### src/rtl/counter_ctrl_pkg.sv
// counter_ctrl_pkg: shared types and constants for the front-panel controller.
//   state_t : up/down repeat FSM states
//   dir_t   : direction of the button that started the current press
//   BTN_*   : bit positions of the five buttons inside the button vectors
//   cnt_w() : counter width for a count of n values (never narrower than 1)
package counter_ctrl_pkg;

    localparam int DIG_W = 4;

    localparam int NUM_BTNS   = 5;
    localparam int BTN_UP     = 0;
    localparam int BTN_DOWN   = 1;
    localparam int BTN_LEFT   = 2;
    localparam int BTN_RIGHT  = 3;
    localparam int BTN_CENTRE = 4;

    typedef enum logic [1:0] {IDLE, FIRST, HOLD, REPEAT} state_t;
    typedef enum logic {UP, DN} dir_t;

    function automatic int cnt_w(input int n);
        return (n > 1) ? $clog2(n) : 1;
    endfunction

endpackage

### src/rtl/btn_debounce.sv
// btn_debounce: conditions one raw pushbutton.
//   clk, reset : system clock, asynchronous active-high reset
//   raw        : asynchronous button pin
//   level      : debounced button level
//   rise, fall : one-cycle pulses, registered together with the level change
// A level change is accepted once the synchronized input has disagreed with
// the debounced level for DEBOUNCE_CYCLES consecutive cycles.
module btn_debounce
    import counter_ctrl_pkg::*;
#(
    parameter int DEBOUNCE_CYCLES = 500000
) (
    input  logic clk,
    input  logic reset,
    input  logic raw,
    output logic level,
    output logic rise,
    output logic fall
);

    localparam int CW = cnt_w(DEBOUNCE_CYCLES);

    logic          sync1;
    logic          sync2;
    logic [CW-1:0] cnt;

    // NOTE: sequential state uses non-blocking assignments so every register
    // samples pre-edge values, independent of statement order.
    always_ff @(posedge clk or posedge reset) begin
        if (reset) begin
            sync1 <= 1'b0;
            sync2 <= 1'b0;
            cnt   <= '0;
            level <= 1'b0;
            rise  <= 1'b0;
            fall  <= 1'b0;
        end else begin
            sync1 <= raw;
            sync2 <= sync1;
            rise  <= 1'b0;
            fall  <= 1'b0;
            if (sync2 == level) begin
                cnt <= '0;
            end else if (cnt == CW'(DEBOUNCE_CYCLES - 1)) begin
                cnt   <= '0;
                level <= ~level;
                rise  <= ~level;
                fall  <= level;
            end else begin
                cnt <= cnt + 1'b1;
            end
        end
    end

endmodule

### src/rtl/counter_ctrl.sv
// counter_ctrl: front-panel controller driving hex_counter.
//   clk, reset          : system clock, asynchronous active-high reset
//                         (deassertion is expected to be synchronous upstream)
//   btn_up/down/left/right/centre : raw asynchronous pushbuttons
//   add, sub            : one-cycle increment/decrement pulses, hold-to-repeat
//   dig_incr            : selected digit index, 0..NUM_DIGITS-1
//   counter_clear       : one-cycle clear pulse after a long centre press
//   repeating           : high while auto-repeat is running
module counter_ctrl
    import counter_ctrl_pkg::*;
#(
    parameter int NUM_DIGITS      = 9,
    parameter int DEBOUNCE_CYCLES = 500000,
    parameter int REPEAT_DELAY    = 25000000,
    parameter int REPEAT_PERIOD   = 5000000,
    parameter int CLEAR_HOLD      = 100000000
) (
    input  logic             clk,
    input  logic             reset,
    input  logic             btn_up,
    input  logic             btn_down,
    input  logic             btn_left,
    input  logic             btn_right,
    input  logic             btn_centre,
    output logic             add,
    output logic             sub,
    output logic [DIG_W-1:0] dig_incr,
    output logic             counter_clear,
    output logic             repeating
);

    localparam int TW  = (cnt_w(REPEAT_DELAY) > cnt_w(REPEAT_PERIOD)) ?
                         cnt_w(REPEAT_DELAY) : cnt_w(REPEAT_PERIOD);
    localparam int CLW = cnt_w(CLEAR_HOLD);

    logic [NUM_BTNS-1:0] raw;
    logic [NUM_BTNS-1:0] level;
    logic [NUM_BTNS-1:0] rise;
    logic [NUM_BTNS-1:0] fall;

    assign raw = {btn_centre, btn_right, btn_left, btn_down, btn_up};

    for (genvar b = 0; b < NUM_BTNS; b++) begin : g_btn
        btn_debounce #(
            .DEBOUNCE_CYCLES(DEBOUNCE_CYCLES)
        ) u_btn (
            .clk   (clk),
            .reset (reset),
            .raw   (raw[b]),
            .level (level[b]),
            .rise  (rise[b]),
            .fall  (fall[b])
        );
    end

    // Edges and levels the controller has no use for.
    logic unused_edges;
    assign unused_edges = ^{level[BTN_LEFT], level[BTN_RIGHT], rise[BTN_CENTRE],
                            fall[BTN_LEFT], fall[BTN_RIGHT], fall[BTN_CENTRE]};

    // ---------------- long-press clear ----------------
    logic [CLW-1:0] clr_cnt;
    logic           clr_done;
    logic           clear_fire;

    // The counter parks at its top value; clr_done blocks a second pulse
    // until centre is released.
    assign clear_fire = level[BTN_CENTRE] && !clr_done &&
                        (clr_cnt == CLW'(CLEAR_HOLD - 1));

    always_ff @(posedge clk or posedge reset) begin
        if (reset) begin
            clr_cnt       <= '0;
            clr_done      <= 1'b0;
            counter_clear <= 1'b0;
        end else begin
            counter_clear <= clear_fire;
            if (!level[BTN_CENTRE]) begin
                clr_cnt  <= '0;
                clr_done <= 1'b0;
            end else if (clr_cnt == CLW'(CLEAR_HOLD - 1)) begin
                clr_done <= 1'b1;
            end else begin
                clr_cnt <= clr_cnt + 1'b1;
            end
        end
    end

    // ---------------- up/down repeat FSM ----------------
    state_t        state;
    dir_t          dir;
    logic [TW-1:0] timer;
    logic          cancel;

    assign cancel = (dir == UP) ? (fall[BTN_UP]   | rise[BTN_DOWN])
                                : (fall[BTN_DOWN] | rise[BTN_UP]);

    // The timer is loaded on the same edge that raises a pulse, so both
    // intervals are measured pulse-to-pulse.
    always_ff @(posedge clk or posedge reset) begin
        if (reset) begin
            state     <= IDLE;
            dir       <= UP;
            timer     <= '0;
            add       <= 1'b0;
            sub       <= 1'b0;
            repeating <= 1'b0;
        end else begin
            add <= 1'b0;
            sub <= 1'b0;
            if (clear_fire) begin
                state     <= IDLE;
                repeating <= 1'b0;
            end else if (state == IDLE) begin
                if (rise[BTN_UP] && !level[BTN_DOWN]) begin
                    state <= FIRST;
                    dir   <= UP;
                    add   <= 1'b1;
                    timer <= TW'(REPEAT_DELAY - 1);
                end else if (rise[BTN_DOWN] && !level[BTN_UP]) begin
                    state <= FIRST;
                    dir   <= DN;
                    sub   <= 1'b1;
                    timer <= TW'(REPEAT_DELAY - 1);
                end
            end else if (cancel) begin
                state     <= IDLE;
                repeating <= 1'b0;
            end else if (timer == '0) begin
                state     <= REPEAT;
                repeating <= 1'b1;
                add       <= (dir == UP);
                sub       <= (dir == DN);
                timer     <= TW'(REPEAT_PERIOD - 1);
            end else begin
                timer <= timer - 1'b1;
                if (state == FIRST) begin
                    state <= HOLD;
                end
            end
        end
    end

    // ---------------- digit select ----------------
    always_ff @(posedge clk or posedge reset) begin
        if (reset) begin
            dig_incr <= '0;
        end else if (!clear_fire) begin
            if (rise[BTN_LEFT] && !rise[BTN_RIGHT]) begin
                dig_incr <= (dig_incr == DIG_W'(NUM_DIGITS - 1)) ? '0 : dig_incr + 1'b1;
            end else if (rise[BTN_RIGHT] && !rise[BTN_LEFT]) begin
                dig_incr <= (dig_incr == '0) ? DIG_W'(NUM_DIGITS - 1) : dig_incr - 1'b1;
            end
        end
    end

endmodule

### config.mk
export PLATFORM = ihp-sg13g2
export DESIGN_NAME = counter_ctrl
export DESIGN_NICKNAME = d
export VERILOG_FILES = /design/src/rtl/counter_ctrl_pkg.sv /design/src/rtl/btn_debounce.sv /design/src/rtl/counter_ctrl.sv
export SDC_FILE = /design/constraint.sdc
export NUM_CORES = 1
export LEC_CHECK = 0
export BUFFER_PORTS_ARGS = -buffer_cell sg13g2_buf_2
export CORE_MARGIN = 25
export CORE_UTILIZATION = 47
export DETAILED_ROUTE_END_ITERATION = 8
export SYNTH_ARGS = -nofsm -noshare
export SYNTH_HDL_FRONTEND = slang
export SYNTH_SLANG_ARGS = --single-unit
### constraint.sdc
create_clock -name clk -period 4.4 [get_ports clk]
set_clock_uncertainty 0.2 [all_clocks]
set_input_delay 0.22 -clock clk [delete_from_list [all_inputs] [get_ports clk]]
set_output_delay 0.22 -clock clk [all_outputs]
set_load 0.005 [all_outputs]
; ---- Yosys cells after proc, flatten, opt, wreduce, memory -nomap -nowiden
; Cells that the tools add are included.
[word_totals]
reg_bits = 180
latchBits = 0
ramBits = 0
romBits = 0
input_bits = 7
out_inout_bits = 8
word_cells = 166
mem_count = 0
[op_classes]
addsub = 9
multipliers = 0
div = 0
order_cmp = 0
eq_ne = 19
shift = 0
n_mux = 60
bitwise_logic = 14
n_reduce_logical = 28
[ops]
columns = cell, count
row1 = $mux 19, 10
row2 = $mux 25, 5
row3 = $add 19x1->19 const B, 5
row4 = $eq 19x19->1 const B, 5
row5 = $mux 27, 2
row6 = $mux 1, 32
row7 = $add 27x1->27 const B, 1
row8 = $eq 27x27->1 const B, 1
row9 = $logic_not 25->1, 1
row10 = $sub 25x1->25 const B, 1
row11 = $mux 4, 4
row12 = $reduce_and 2->1, 8
row13 = $mux 2, 7
row14 = $not 1->1, 12
row15 = $logic_and 1x1->1, 6
row16 = $ne 2x2->1 const B, 3
row17 = $reduce_and 3->1, 2
row18 = $eq 1x1->1, 5
row19 = $logic_not 1->1, 5
row20 = $reduce_bool 5->1, 1
row21 = $add 4x1->4 const B, 1
row22 = $eq 4x4->1 const B, 1
row23 = $logic_not 4->1, 1
row24 = $ne 4x2->1 const B, 1
row25 = other kinds (8), 10

; ---- Longest topological paths before layout
[logic_depth]
depth_word = 6
depth_mapped = 10

; ---- Modules after synthesis
; From an unflattened synthesis, not the netlist that was laid out.
[unflattened]
cells_unflattened = 933
hier_area_um2 = 16465.5
[modules_own_cells]
columns = mod, n_inst, cells_per_inst, area_per_inst_um2, seq_area_each_um2
row1 = btn_debounce, 5, 112, 2072.0, 1175.7
row2 = counter_ctrl, 1, 373, 6105.3, 3135.3

; ---- Least setup slack after synthesis
; Ideal clock, no wire load.
[synth_path]
kind = register -> register
from = register timer[0]
to = register timer[21]
arrival_ps = 1232
required_time_ps = 4083
slack_ps = 2851
path_stages_with_launch = 9
n_path_buf = 2
period_less_slack_ps = 1549
path_cell_list = dfrbpq_1 -> buf_8 -> or4_2 -> nor4_2 -> nand2_2 -> or3_1 -> buf_4 -> o21ai_1 -> a21o_1
[synth_between]
elab_chain_cells = 4
[synth_lines]
columns = item, line
row1 = "start, declared", counter_ctrl.sv:92  ; logic [TW-1:0] timer;
row2 = "start signal, assigned", counter_ctrl.sv:119  ; timer <= TW'(REPEAT_DELAY - 1);
row3 = "start signal, assigned", counter_ctrl.sv:124  ; timer <= TW'(REPEAT_DELAY - 1);
row4 = "start signal, assigned", counter_ctrl.sv:134  ; timer <= TW'(REPEAT_PERIOD - 1);
row5 = $sub 25x1->25 / $logic_not 25->1 (equally long branches), "counter_ctrl.sv:136, counter_ctrl.sv:129"
row6 = $mux 25 *, counter_ctrl.sv:129  ; end else if (timer == '0) begin
row7 = $mux 25 *, counter_ctrl.sv:126  ; end else if (cancel) begin
row8 = $mux 25 *, counter_ctrl.sv:114  ; end else if (state == IDLE) begin
; Mark *: on every way between the ends. The rest lies on a longest branch, timed or not. The select of a mux whose other input is x is not followed.
; A chain may end at the register's enable or synchronous reset.

; ---- Worst setup path in the final report
[layout_path]
from = register clr_cnt[3]
to = register timer[12]
[layout_between]
elab_chain_cells = 4
[layout_lines]
columns = item, line
row1 = "start, declared", counter_ctrl.sv:62  ; logic [CLW-1:0] clr_cnt;
row2 = "start signal, assigned", counter_ctrl.sv:84  ; clr_cnt <= clr_cnt + 1'b1;
row3 = $eq 27x27->1, counter_ctrl.sv:69  ; (clr_cnt == CLW'(CLEAR_HOLD - 1));
row4 = $logic_and 1x1->1, counter_ctrl.sv:68  ; assign clear_fire = level[BTN_CENTRE] && !clr_done &&
row5 = $not 1->1 (no source line), n/a
row6 = $reduce_and 3->1 (no source line), n/a
; Every way passes these cells.

==> summary.txt <==
STA
  • Final TNS setup: 0 ps
  • Worst-Margin Slew: 454 ps
  • Final setup violation count: 0
  • Fin. Hold Viols: 0
  • Fin crit period: 1900 ps
  • Fin. max-slew vios: 0
  • Peak Freq: 525 MHz
  • Fin crit share: 0.433
  • Relative slew slack: 0.819
  • RSZ-0062 raised after global routing: no
  • Max-fanout violation count: 1

Yosys
  • Mean Syn Cell Area: 17.6 sq um
  • Top post-synthesis cells by area: dfrbpq_1 (55%), nor2_1 (7.1%), xnor2_1 (6.1%)
  • Area share of the largest cell type after synthesis: 0.551
  • Post-synth top flop: dfrbpq_1
  • Multiplexer share of the synthesized area: 0.00453
  • Synth Register Bits: 180
  • Most frequent cells after synthesis: dfrbpq_1 (180), nor2_1 (156), xnor2_1 (67)
  • Syn nets: 916
  • Most numerous cell in the Yosys netlist: dfrbpq_1
  • Main combinational cell family by area after synthesis: simple AND/OR/NAND/NOR gates
  • Seq/Total Area, Yosys: 0.551
  • Simple-Gate Fraction of Synth Area: 0.232
  • Mapped Area: 0.0160 sq mm
  • Compound-gate portion of the synthesized area: 0.0529
  • Yosys top cell by area: dfrbpq_1
  • Number of synthesis warnings: 1
  • Yosys cell types: 35
  • Xor and xnor fraction of the mapped netlist area: 0.108
  • Cells after Synth: 909

Power
  • Overall power: 3890 uW
  • Max VDD drop: 0.00560 V
  • PwrDens: 221 mW/mm^2
  • Static Leakage: 1.09 uW

Route
  • Drt pass-1 iters: 4
  • Antenna Nets Post-Route: 0
  • DR DRC count: 0
  • Via count: 6,112
  • Final WL: 22,100 microns
  • First DRT Iteration DRCs: 271
  • Via density: 6.24
  • WL/cell: 22.5 microns

Clock tree
  • Clock root buffer: buf_8
  • Clock sink count: 180
  • # H-tree levels: 5
  • CTS Buffer Depth: 3
  • CTS clock-pin slew for the worst setup and hold paths: 30 ps
  • # Post-CTS Setup Buffers: 0
  • Clk Latency, worst-skew pair: 370 ps
  • Post_cts resized: 0
  • CTS tree: done
  • Num CTS Buffers: 49
  • Post-CTS Hold Fix Bufs: 8

Finish
  • Area of the multi-input gates: 0.00636 sq mm
  • Share of cells above drive strength 1: 0.0786
  • FF+latch area: 0.00882 sq mm
  • Fill cells: 1,800
  • Design area: 0.0176 sq mm
  • Area grow syn2layout: 9.88%
  • Final nets: 977
  • Fin util: 0.527
  • Post-route insts no fill: 980
  • N_diodes: 0

Critical path
  • Setup crit start kind: register
  • Crit path DAT: 1940 ps
  • R2r setup slk: 2500 ps
  • Crit path max fanout: 8
  • Critical path required time: 4440 ps
  • Classification of the worst setup path: register to register
  • Worst setup EP type: register

Global route
  • Antenna violations before repair: 0
  • Global route overflow: 0
  • Largest net degree at the start of global routing: 17
  • Vias in the first global route: 6,446
  • GR Util All Layers: 0.0554
  • First-pass GRT wire length: 37,400 microns

Floorplan
  • Tap Cells: 0
  • Width of the die: 235 microns
  • Die area: 0.0550 sq mm
  • Rows: 48
  • Die H: 235 microns
  • I/O pin cnt: 15
  • Initial core utilization: 0.480
  • CORE AREA: 0.0334 sq mm

Min path
  • Worst hold path class: register to register

Placement
  • Routability Congestion: 0.461
  • Post-detail-place hpwl: 15,700 microns
  • Area after DPL: 0.0159 sq mm
  • Port Buffer Count: 14
  • Placed cells: 911

Run status
  • Status: finished with violations
  • Violated checks: fanout limit

Run
  • Max-cap violations: 0
-- worst paths after layout --
check,start,end,depth (start not counted)
min in group asynchronous,reset,g_btn[0].u_btn.cnt[3]$_DFF_PP0_,3
hold reg to reg,g_btn[3].u_btn.sync1$_DFF_PP0_,g_btn[3].u_btn.sync2$_DFF_PP0_,0
hold / removal,g_btn[3].u_btn.sync1$_DFF_PP0_,g_btn[3].u_btn.sync2$_DFF_PP0_,0
setup reg to reg,clr_cnt[3]$_DFFE_PP0P_,timer[12]$_DFFE_PP0P_,8
max in group asynchronous,reset,dig_incr[3]$_DFFE_PP0P_,7
setup / recovery,clr_cnt[3]$_DFFE_PP0P_,timer[12]$_DFFE_PP0P_,8
-- cells in the final DEF, fill, tap and decap left out, types with 33 or more instances in the layout --
cell type	synthesis	final
nor2_1	156	156
nand3_1	41	41
buf_1	31	46
dfrbpq_1	180	180
xor2_1	52	52
nand2_1	51	51
nand4_1	37	37
inv_1	45	57
o21ai_1	44	44
buf_8	3	33
xnor2_1	67	67
-- state kept, by name, indices dropped and copies added (netlist names) --
signal	cells
state	2
clr_cnt	27
g_btn.u_btn.fall	2
repeating	1
g_btn.u_btn.rise	4
dir	1
g_btn.u_btn.sync1	5
counter_clear	1
timer	25
g_btn.u_btn.level	5
g_btn.u_btn.cnt	95
add	1
g_btn.u_btn.sync2	5
clr_done	1
sub	1
dig_incr	4
-- kinds of logic after synthesis --
group / count (synthesis)
AND/OR/NAND/NOR: 415
multiplexers: 4
flip-flops: 180
AO/OA/AOI/OAI: 87
XOR/XNOR: 119
buffers and inverters: 104
-- cell type report --
type,instances,area share
clock buffers,49,0.0855
clock inverters,12,0.00371
inverters,46,0.0143
multi-input cells,625,0.362
flip-flops and latches,180,0.501
repair buffers,68,0.0336
-- power breakdown --
group / switching (uW) / total, uW / internal, uW
Sequential: 9.20 / 2240 / 2230
Combinational: 34.4 / 51.4 / 16.9
Clock: 514 / 1600 / 1090
-- per-layer routing --
layer	wire [microns]	vias to the layer above	GRT usage
Metal5	0	-	0
Metal4	226	0	0
Metal3	9800	49	0.0902
Metal2	12000	2743	0.136
Metal1	-	3320	-
-- metrics by stage --
step,hold WS [ps],setup slack [ps]
after floorplan,-16.4,715
after global placement,-15.7,2570
after detailed placement,-14.7,2510
after CTS,2.71,2510
after global routing,8.39,2340
final,4.41,2500
-- worst max-delay path, stage by stage, from the launching register on --
cell,delay [ps]
dfrbpq_1,210
nand4_1,220
nor2_2,190
nand4_1,240
buf_1,180
nand3_1,170
buf_1,200
o21ai_1,100
o21ai_1,50
Note: power is estimated with default switching activity, not from simulation.
